--- src/rtl/xosera_bus_ctrl.sv ---
// Asynchronous 8-bit host bus to 16-bit register file bridge.
// Latency: write request 1 clk after synchronized start; read data on bus_data_o 3 clk after start.
// Backpressure: one pending write is held until reg_wr_ready_i; a further odd-byte write is dropped and flagged.
module xosera_bus_ctrl #(
    parameter int SYNC_STAGES = 2
) (
    input  logic        clk,
    input  logic        reset_n_i,
    input  logic        bus_cs_n_i,
    input  logic        bus_rd_nwr_i,
    input  logic        bus_bytesel_i,
    input  logic [3:0]  bus_reg_num_i,
    input  logic [7:0]  bus_data_i,
    output logic [7:0]  bus_data_o,
    output logic        reg_wr_valid_o,
    input  logic        reg_wr_ready_i,
    output logic [3:0]  reg_wr_num_o,
    output logic [15:0] reg_wr_data_o,
    output logic [3:0]  reg_rd_num_o,
    input  logic [15:0] reg_rd_data_i,
    output logic        reg_rd_done_o,
    output logic        overrun_o
);

    typedef enum logic [1:0] {
        IDLE     = 2'd0,
        WR_ACC   = 2'd1,
        RD_FETCH = 2'd2,
        RD_ACC   = 2'd3
    } state_t;

    state_t state, state_nxt;

    logic [SYNC_STAGES-1:0] cs_sync;
    logic [SYNC_STAGES-1:0] rw_sync;
    logic [SYNC_STAGES-1:0] fill_sh;
    logic                   cs_s;
    logic                   rw_s;
    logic                   cs_prev;
    logic                   armed;
    logic                   acc_start;
    logic                   acc_end;

    logic                   cap_bytesel;
    logic [3:0]             cap_reg_num;
    logic [7:0]             hi_hold;
    logic [15:0]            rd_buf;
    logic                   rd_first;

    logic                   rd_num_ld;
    logic                   buf_ld;
    logic                   done_nxt;
    logic                   wr_start;
    logic                   wr_odd;
    logic                   wr_accept;

    assign cs_s = cs_sync[SYNC_STAGES-1];
    assign rw_s = rw_sync[SYNC_STAGES-1];

    // fill_sh marks when the chain holds pin samples rather than reset values, so a
    // cs_n held low across reset release must first be seen high before a start counts.
    always_ff @(posedge clk or negedge reset_n_i) begin
        if (!reset_n_i) begin
            cs_sync <= '1;
            rw_sync <= '0;
            fill_sh <= '0;
            cs_prev <= 1'b1;
            armed   <= 1'b0;
        end else begin
            cs_sync <= {cs_sync[SYNC_STAGES-2:0], bus_cs_n_i};
            rw_sync <= {rw_sync[SYNC_STAGES-2:0], bus_rd_nwr_i};
            fill_sh <= {fill_sh[SYNC_STAGES-2:0], 1'b1};
            cs_prev <= cs_s;
            armed   <= armed | (fill_sh[SYNC_STAGES-1] & cs_s);
        end
    end

    assign acc_start = armed & cs_prev & ~cs_s;
    assign acc_end   = ~cs_prev & cs_s;

    always_ff @(posedge clk or negedge reset_n_i) begin
        if (!reset_n_i) begin
            state <= IDLE;
        end else begin
            state <= state_nxt;
        end
    end

    always_comb begin
        state_nxt = state;
        rd_num_ld = 1'b0;
        buf_ld    = 1'b0;
        done_nxt  = 1'b0;
        case (state)
            IDLE: begin
                if (acc_start) begin
                    state_nxt = rw_s ? RD_FETCH : WR_ACC;
                end
            end
            WR_ACC: begin
                if (acc_end) begin
                    state_nxt = IDLE;
                end
            end
            RD_FETCH: begin
                rd_num_ld = 1'b1;
                state_nxt = acc_end ? IDLE : RD_ACC;
            end
            RD_ACC: begin
                buf_ld = rd_first;
                if (acc_end) begin
                    state_nxt = IDLE;
                    done_nxt  = cap_bytesel;
                end
            end
            default: state_nxt = IDLE;
        endcase
    end

    // Bus fields are stable for the whole access, so the start cycle uses them directly.
    assign wr_start  = (state == IDLE) && acc_start && !rw_s;
    assign wr_odd    = wr_start && bus_bytesel_i;
    assign wr_accept = !reg_wr_valid_o || reg_wr_ready_i;

    always_ff @(posedge clk or negedge reset_n_i) begin
        if (!reset_n_i) begin
            cap_bytesel <= 1'b0;
            cap_reg_num <= '0;
        end else if ((state == IDLE) && acc_start) begin
            cap_bytesel <= bus_bytesel_i;
            cap_reg_num <= bus_reg_num_i;
        end
    end

    always_ff @(posedge clk or negedge reset_n_i) begin
        if (!reset_n_i) begin
            hi_hold        <= '0;
            reg_wr_valid_o <= 1'b0;
            reg_wr_num_o   <= '0;
            reg_wr_data_o  <= '0;
            overrun_o      <= 1'b0;
        end else begin
            if (wr_start && !bus_bytesel_i) begin
                hi_hold <= bus_data_i;
            end
            if (wr_odd && wr_accept) begin
                reg_wr_valid_o <= 1'b1;
                reg_wr_num_o   <= bus_reg_num_i;
                reg_wr_data_o  <= {hi_hold, bus_data_i};
            end else if (reg_wr_ready_i) begin
                reg_wr_valid_o <= 1'b0;
            end
            if (wr_odd && !wr_accept) begin
                overrun_o <= 1'b1;
            end
        end
    end

    always_ff @(posedge clk or negedge reset_n_i) begin
        if (!reset_n_i) begin
            reg_rd_num_o  <= '0;
            rd_buf        <= '0;
            rd_first      <= 1'b0;
            bus_data_o    <= '0;
            reg_rd_done_o <= 1'b0;
        end else begin
            if (rd_num_ld) begin
                reg_rd_num_o <= cap_reg_num;
            end
            if (buf_ld) begin
                rd_buf <= reg_rd_data_i;
            end
            rd_first      <= (state == RD_FETCH) && !acc_end;
            bus_data_o    <= cap_bytesel ? rd_buf[7:0] : rd_buf[15:8];
            reg_rd_done_o <= done_nxt;
        end
    end

endmodule

--- config.mk ---
export PLATFORM = ihp-sg13g2
export DESIGN_NAME = xosera_bus_ctrl
export DESIGN_NICKNAME = d
export VERILOG_FILES = /design/src/rtl/xosera_bus_ctrl.sv
export SDC_FILE = /design/constraint.sdc
export NUM_CORES = 1
export LEC_CHECK = 0
export BUFFER_PORTS_ARGS = -buffer_cell sg13g2_buf_4
export CORE_UTILIZATION = 57
export DETAILED_ROUTE_END_ITERATION = 7
export PLACE_DENSITY = 0.9
export SYNTH_ARGS = -nofsm -noshare
export SYNTH_HDL_FRONTEND = slang
export SYNTH_SLANG_ARGS = --single-unit
--- constraint.sdc ---
create_clock -name clk -period 2.1 [get_ports clk]
set_input_delay 0.105 -clock clk [delete_from_list [all_inputs] [get_ports clk]]
set_output_delay 0.105 -clock clk [all_outputs]
set_load 0.02 [all_outputs]
--- ihp-sg13g2_excerpts/config.mk ---
# Some lines of ihp-sg13g2/config.mk
# A value set with ?= is a default, which the design's own settings replace.
export DONT_USE_CELLS += \
sg13g2_lgcp_1 \
sg13g2_sighold \
sg13g2_slgcp_1 \
sg13g2_dfrbp_2
export IO_PLACER_V ?= Metal2
export IO_PLACER_H ?= Metal3
export CORE_MARGIN ?= 17.5
export PLACE_DENSITY ?= 0.65
export MIN_ROUTING_LAYER    ?= Metal2
export MAX_ROUTING_LAYER    ?= Metal5
--- ihp-sg13g2_excerpts/tech.lef ---
# Some lines of ihp-sg13g2/lef/sg13g2_tech.lef
LAYER Metal1
  TYPE ROUTING ;
  DIRECTION HORIZONTAL ;
  PITCH 0.42 ;
  WIDTH 0.16 ;
END Metal1
LAYER Metal2
  TYPE ROUTING ;
  DIRECTION VERTICAL ;
  PITCH 0.48 ;
  WIDTH 0.20 ;
END Metal2
LAYER Metal3
  TYPE ROUTING ;
  DIRECTION HORIZONTAL ;
  PITCH 0.42 ;
  WIDTH 0.20 ;
END Metal3
LAYER Metal4
  TYPE ROUTING ;
  DIRECTION VERTICAL ;
  PITCH 0.48 ;
  WIDTH 0.20 ;
END Metal4
LAYER Metal5
  TYPE ROUTING ;
  DIRECTION HORIZONTAL ;
  PITCH 0.42 ;
  WIDTH 0.20 ;
END Metal5
# Some lines of ihp-sg13g2/lef/sg13g2_stdcell.lef
SITE CoreSite
  CLASS CORE ;
  SIZE 0.48 BY 3.78 ;
END CoreSite
--- ihp-sg13g2_excerpts/setRC.tcl ---
# Some lines of ihp-sg13g2/setRC.tcl
# Resistance in kohm and capacitance in pF, per um of wire. Final timing uses extracted values instead.
set_layer_rc -layer Metal2 -resistance 2.53519E-03 -capacitance 1.69121E-04
set_layer_rc -layer Metal3 -resistance 1.54329E-03 -capacitance 1.82832E-04
set_layer_rc -layer Metal4 -resistance 6.31424E-04 -capacitance 1.66454E-04
set_layer_rc -layer Metal5 -resistance 6.84051E-04 -capacitance 8.57431E-05
set_wire_rc -signal -resistance 2.07259E-03 -capacitance 1.73072E-04
set_wire_rc -clock -resistance 2.48603E-03 -capacitance 1.44812E-04
--- ihp-sg13g2_excerpts/cells.lib ---
/* An excerpt, not the whole library; the values are those that the flow read. It holds, for a
   selection of cell families, the type with the most total area after synthesis. It also covers
   part of the worst setup path after layout. Some of that path's arcs have their delay table, in
   full. Everything else is left out. */
/* ihp-sg13g2/lib/sg13g2_stdcell_typ_1p20V_25C.lib */
library (sg13g2_stdcell_typ_1p20V_25C) {
  delay_model : table_lookup;
  capacitive_load_unit (1,pf);
  leakage_power_unit : "1pW";
  time_unit : "1ns";
  voltage_unit : "1V";
  nom_temperature : 25;
  nom_voltage : 1.2;
  operating_conditions (sg13g2_stdcell_typ_1p20V_25C) {
    process : 1;
    temperature : 25;
    voltage : 1.2;
  }
  lu_table_template (TIMING_DELAY_7x7ds1) {
    variable_1 : input_net_transition;
    variable_2 : total_output_net_capacitance;
  }
  cell (sg13g2_buf_1) {
    area : 7.2576;
    pin (X) {
      direction : "output";
      function : "A";
      timing () {
        related_pin : "A";
        timing_sense : positive_unate;
        timing_type : combinational;
        cell_fall (TIMING_DELAY_7x7ds1) {
          index_1 ("0.0186, 0.0966, 0.174, 0.3294, 0.6408, 1.263, 2.5074");
          index_2 ("0.001, 0.0234, 0.039, 0.0648, 0.108, 0.18, 0.3");
          values ( \
            "0.0526983, 0.107891, 0.142774, 0.200168, 0.296146, 0.455843, 0.722237", \
            "0.0854813, 0.142136, 0.177085, 0.234525, 0.330515, 0.491617, 0.756459", \
            "0.105421, 0.163464, 0.198522, 0.256115, 0.352066, 0.511884, 0.778005", \
            "0.132725, 0.194589, 0.229552, 0.287209, 0.383192, 0.54323, 0.809102", \
            "0.16867, 0.237272, 0.27227, 0.32979, 0.425438, 0.585066, 0.851331", \
            "0.212305, 0.292907, 0.329177, 0.387075, 0.482603, 0.641712, 0.908017", \
            "0.262584, 0.362418, 0.402889, 0.463657, 0.559591, 0.719389, 0.985341" \
          );
        }
      }
    }
    pin (A) {
      direction : "input";
      capacitance : 0.00226339;
      rise_capacitance : 0.00229273;
      fall_capacitance : 0.00223405;
    }
  }
  cell (sg13g2_dfrbpq_1) {
    area : 48.9888;
    cell_leakage_power : 510.516;
    pin (Q) {
      direction : "output";
      function : "IQ";
    }
    pin (CLK) {
      direction : "input";
      capacitance : 0.00276968;
      rise_capacitance : 0.00296935;
      fall_capacitance : 0.00253673;
    }
    pin (D) {
      direction : "input";
      capacitance : 0.00141962;
      rise_capacitance : 0.00140953;
      fall_capacitance : 0.00142972;
    }
    pin (RESET_B) {
      direction : "input";
      capacitance : 0.00508666;
      rise_capacitance : 0.00509659;
      fall_capacitance : 0.00507838;
    }
    ff (IQ,IQN) {
      clear : "RESET_B'";
      clocked_on : "CLK";
      next_state : "D";
    }
  }
  cell (sg13g2_mux2_1) {
    area : 18.144;
    cell_leakage_power : 246.339;
    pin (X) {
      direction : "output";
      function : "(!S*A0)+(S*A1)";
    }
    pin (A0) {
      direction : "input";
      capacitance : 0.00278055;
      rise_capacitance : 0.00282301;
      fall_capacitance : 0.00273808;
    }
    pin (A1) {
      direction : "input";
      capacitance : 0.00288461;
      rise_capacitance : 0.0029269;
      fall_capacitance : 0.00284232;
    }
    pin (S) {
      direction : "input";
      capacitance : 0.00505031;
      rise_capacitance : 0.00509659;
      fall_capacitance : 0.00500403;
    }
  }
  cell (sg13g2_nor2b_1) {
    area : 9.072;
    cell_leakage_power : 130.258;
    pin (Y) {
      direction : "output";
      function : "!(A+!B_N)";
    }
    pin (A) {
      direction : "input";
      capacitance : 0.00292348;
      rise_capacitance : 0.00299738;
      fall_capacitance : 0.00284958;
    }
    pin (B_N) {
      direction : "input";
      capacitance : 0.00226593;
      rise_capacitance : 0.00229613;
      fall_capacitance : 0.00223574;
    }
  }
  cell (sg13g2_nor4_2) {
    area : 21.7728;
    pin (Y) {
      direction : "output";
      function : "!(A+B+C+D)";
      timing () {
        related_pin : "D";
        timing_sense : negative_unate;
        timing_type : combinational;
        cell_rise (TIMING_DELAY_7x7ds1) {
          index_1 ("0.0186, 0.0966, 0.174, 0.3294, 0.6408, 1.263, 2.5074");
          index_2 ("0.001, 0.0468, 0.078, 0.1296, 0.216, 0.36, 0.6");
          values ( \
            "0.0622659, 0.339914, 0.524625, 0.829638, 1.33947, 2.18925, 3.60652", \
            "0.0865372, 0.365531, 0.550956, 0.856861, 1.36738, 2.21835, 3.6346", \
            "0.10441, 0.392836, 0.578081, 0.88404, 1.39485, 2.24543, 3.66182", \
            "0.129409, 0.45039, 0.636735, 0.941819, 1.453, 2.30386, 3.72115", \
            "0.166101, 0.55329, 0.753328, 1.06395, 1.57442, 2.42375, 3.84058", \
            "0.220015, 0.705173, 0.942359, 1.28658, 1.81679, 2.66525, 4.07752", \
            "0.301002, 0.919793, 1.21571, 1.63282, 2.23821, 3.14494, 4.57077" \
          );
        }
      }
    }
    pin (A) {
      direction : "input";
      capacitance : 0.00575888;
      rise_capacitance : 0.00569235;
      fall_capacitance : 0.0058254;
    }
    pin (B) {
      direction : "input";
      capacitance : 0.00571716;
      rise_capacitance : 0.00569981;
      fall_capacitance : 0.0057345;
    }
    pin (C) {
      direction : "input";
      capacitance : 0.00567206;
      rise_capacitance : 0.00570015;
      fall_capacitance : 0.00564397;
    }
    pin (D) {
      direction : "input";
      capacitance : 0.00553397;
      rise_capacitance : 0.00571868;
      fall_capacitance : 0.00534926;
    }
  }
}
* Use of the excerpt's cells after synthesis *
instances and area
  cell                           number  area of all instances (µm²)
  dfrbpq_1                       75      3674.2
  mux2_1                         61      1106.8
  nor2b_1                        5       45.4
  buf_1                          3       21.8
  nor4_2                         1       21.8
  types not in the excerpt (12)  22      194.1
  total                          167     5064.0

* Cell delays on the worst setup path of the routed design *
Extracted parasitics: loads include the wires, and delays are computed at the effective capacitance, not at the whole load.

start of the path
  path type = flip-flop to flip-flop
  clock arrival at the launching flip-flop = 0.3255 ns

arcs
  cell      pins      edge in and out  wire delay to the input (ns)  slew at the input (ns)  fanout  output load (pF)  cell delay (ns)
  dfrbpq_1  CLK to Q  rise to rise     0.0000                        0.0325                  4       0.0156            0.2054
  nand3b_1  B to Y    rise to fall     0.0000                        0.0713                  4       0.0166            0.1717
  nor4_2    D to Y    fall to rise     0.0001                        0.1627                  3       0.0117            0.1688
  nand3_1   B to Y    rise to fall     0.0001                        0.1680                  7       0.0391            0.3478
  buf_1     A to X    fall to fall     0.0002                        0.3375                  8       0.0523            0.2597
  mux2_1    S to X    fall to rise     0.0011                        0.1681                  1       0.0050            0.1805

at the end point
  arrival = 1.6610 ns
  required time = 2.3084 ns
  setup slack = 0.6474 ns

==> qor.csv <==
metric;value;unit
syn_area_per_cell;30.3;um^2
critical path launch point type;register;
tightest hold margin;33.9;ps
post-synthesis mux area share;21.9;%
fin. max-slew vios;0;
setup_tns;0;ps
Yosys reg bits;75;
area delta synth->final;39.6;%
XOR/XNOR Fraction of Synth Area;0;%
die area;16700;um^2
Worst Skew;6.32;ps
Final ANT Viol Nets;0;
worst r2r path cells;5;
Crit path depth;5;
max-fanout violation count;1;
vias post-DR;1676;
vias per inst;5.59;
total CTS buffers;17;
GRT Resource Usage Total;7.69;%
fin crit share;69.2;%
Syn Std Cell Area;5060;um^2
maxcap violations;0;
Achievable Freq;688;MHz
setup slack, reg-to-reg;650;ps
fraction of layout cells with a size suffix above 1;29.0;%
Tapcells;0;
critical path class;reg -> reg;
cell total after placement;246;
DRC;0;
cell area after placement;6130;um^2
Largest delay share family, worst path;simple AND/OR/NAND/NOR gates;
CTS H-tree depth;4;
Finished Layout Cells;300;
number of buffers and inverters on the critical path;1;
Worst VDD drop;4180;uV
core area;8490;um^2
outcome;complete, but fails checks;
Syn Nets;201;
unique cell type count in the Yosys netlist;17;
sequential element share of the synthesized area;72.6;%
post-cts sizing count;0;
grt ovf;0;
clk sinks;75;
initial antenna violation count;0;
drt pass-1 iters;4;
synth warn;1;
Pwr Density;643;nW/um^2
# setup viols final;0;
R2R Path Start;cs_sync[1]$_DFF_PN1_;
Antenna diodes;0;
I/O Buffers;68;
Root Buffer;buf_4;
Post-Place Setup Slack;629;ps
Rows;24;
largest net degree at the start of global routing;17;
chip height;129;um
Initial Util;59.6;%
RSZ-0062 raised after global routing;no;
Iteration-0 DRC Markers;64;
Worst path slowest cell;nand3_1;
Post-Synthesis Cells;167;
gpl congestion;0.533;
design area;7070;um^2
fin crit period;1450;ps
CP Data Required Time;2310;ps
crit path to;reg_wr_data_o[1]$_DFFE_PN0P_;
io pins;69;
DP HPWL;6.11;mm
worst hold path class;in -> reg;
Final nets;331;
final WL;8.76;mm
worst-case clock buffer depth;2;
Final Worst Setup Slack;647;ps
Worst-Margin Slew;453;ps
failing checks;fanout limit;
post-synthesis simple-gate area fraction;3.37;%
Worst Setup SP;cs_sync[1]$_DFF_PN1_;
Worst-path clk slew;30;ps
Rel. slew slack;81.9;%
Hold Vio Cnt, Final;0;
Routed WL per cell;29.2;um
Setup crit end kind;register;
Worst-Skew Late Latency;330;ps
Leak;167;nW
Crit Path Max Fanout;8;
Critical Path Max Stage Delay;350;ps
Reg-to-Reg End;reg_wr_data_o[1]$_DFFE_PN0P_;
first-pass GRT wire length;13.6;mm
Compound-Gate Fraction of Synth Area;0.788;%
crit path DAT;1660;ps
WHS Path Cells;3;
largest family of logic cells by synthesized area;multiplexers;
vias in the first global route;1933;
CP cell instances;nand3b_1 -> nor4_2 -> nand3_1 -> buf_1 -> mux2_1;
Horiz. Die Dim;129;um
CTS tree;built;
==> cells by family after synthesis <==
family          count (synthesis)
other cells                     1
buf+inv                         9
simple gates                   17
compound gates                  4
mux                            61
flops                          75
==> flip-flops by register name, summed over array words and instances, names as in the netlist <==
signal and flops:
rd_buf 16, reg_wr_data_o 16, bus_data_o 8, hi_hold 8
cap_reg_num 4, reg_rd_num_o 4, reg_wr_num_o 4, cs_sync 2
fill_sh 2, rw_sync 2, state 2, armed 1
cap_bytesel 1, cs_prev 1, overrun_o 1, rd_first 1
reg_rd_done_o 1, reg_wr_valid_o 1
==> synthesized netlist by cell type <==
library cell | count | area share (%)
nor2_1 | 1 | 0.14
mux2_1 | 61 | 22
nand2b_1 | 3 | 0.54
nand2_1 | 2 | 0.29
a21o_1 | 1 | 0.25
nand3_1 | 2 | 0.36
and4_1 | 1 | 0.29
nand3b_1 | 1 | 0.25
buf_1 | 3 | 0.43
nor2b_1 | 5 | 0.90
or2_1 | 1 | 0.18
inv_1 | 3 | 0.32
dfrbpq_1 | 75 | 73
tiehi | 1 | 0.14
nor4_2 | 1 | 0.43
o21ai_1 | 3 | 0.54
buf_2 | 3 | 0.54
==> through the flow <==
stage	util, %	power (mW)
6_report	83.2	4.54
5_1_grt	83.2	4.72
4_1_cts	83.2	4.57
3_5_place_dp	72.2	3.58
3_3_place_gp	72.2	3.55
2_1_floorplan	-	3.13
==> how the worst min path moves through the flow <==
| stage | to | start |
|---|---|---|
| floorplan | rw_sync[0]$_DFF_PN0_ | bus_rd_nwr_i |
| global placement | fill_sh[1]$_DFF_PN0_ | fill_sh[0]$_DFF_PN0_ |
| detailed placement | cs_sync[1]$_DFF_PN1_ | cs_sync[0]$_DFF_PN1_ |
| CTS | reg_wr_valid_o$_DFFE_PN0P_ | reg_wr_ready_i |
| global route | reg_wr_valid_o$_DFFE_PN0P_ | reg_wr_ready_i |
| finish | reg_wr_valid_o$_DFFE_PN0P_ | reg_wr_ready_i |
==> cell type report <==
class                           instances  area, um^2
Fill cell                             245        1420
Timing Repair Buffer                  117        1630
Tie cell                                1        7.26
Clock buffer                           17         392
Sequential cell                        75        3670
Inverter                                3        16.3
Multi-Input combinational cell         82        1320
Clock inverter                          5        27.2
==> power breakdown <==
part | internal [mW] | switching (mW)
Clock | 0.580 | 0.366
Combinational | 0.541 | 0.331
Sequential | 2.56 | 0.164
==> what timing repair did <==
item | CTS | global route
setup buffers | 0 | 0
hold buffers | 32 | 0
hold endpoints to repair | 49 | 0
==> worst min-delay path, cell delays in order <==
cell	delay, ps
buf_4	60
nand2b_1	100
nand2_1	60
==> placed cells by master, fill, tap and decap left out <==
cell	n
dfrbpq_1	75
buf_4	69
mux2_1	61
dlygate4sd3_1	32
buf_8	16
buf_1	16
inv_1	8
nor2b_1	5
o21ai_1	3
nand2b_1	3
nand3_1	2
nand2_1	2
a21o_1	1
and4_1	1
nand3b_1	1
nor4_2	1
nor2_1	1
or2_1	1
tiehi	1
buf_2	1
==> metal layers <==
metal	global-route usage (%)	wire length [um]	vias up
Metal1	-	-	910
Metal2	20.4	5090	755
Metal3	11.4	3620	11
Metal4	0	59	0
Metal5	0	0	-
Power figures use the tool's default switching activity.
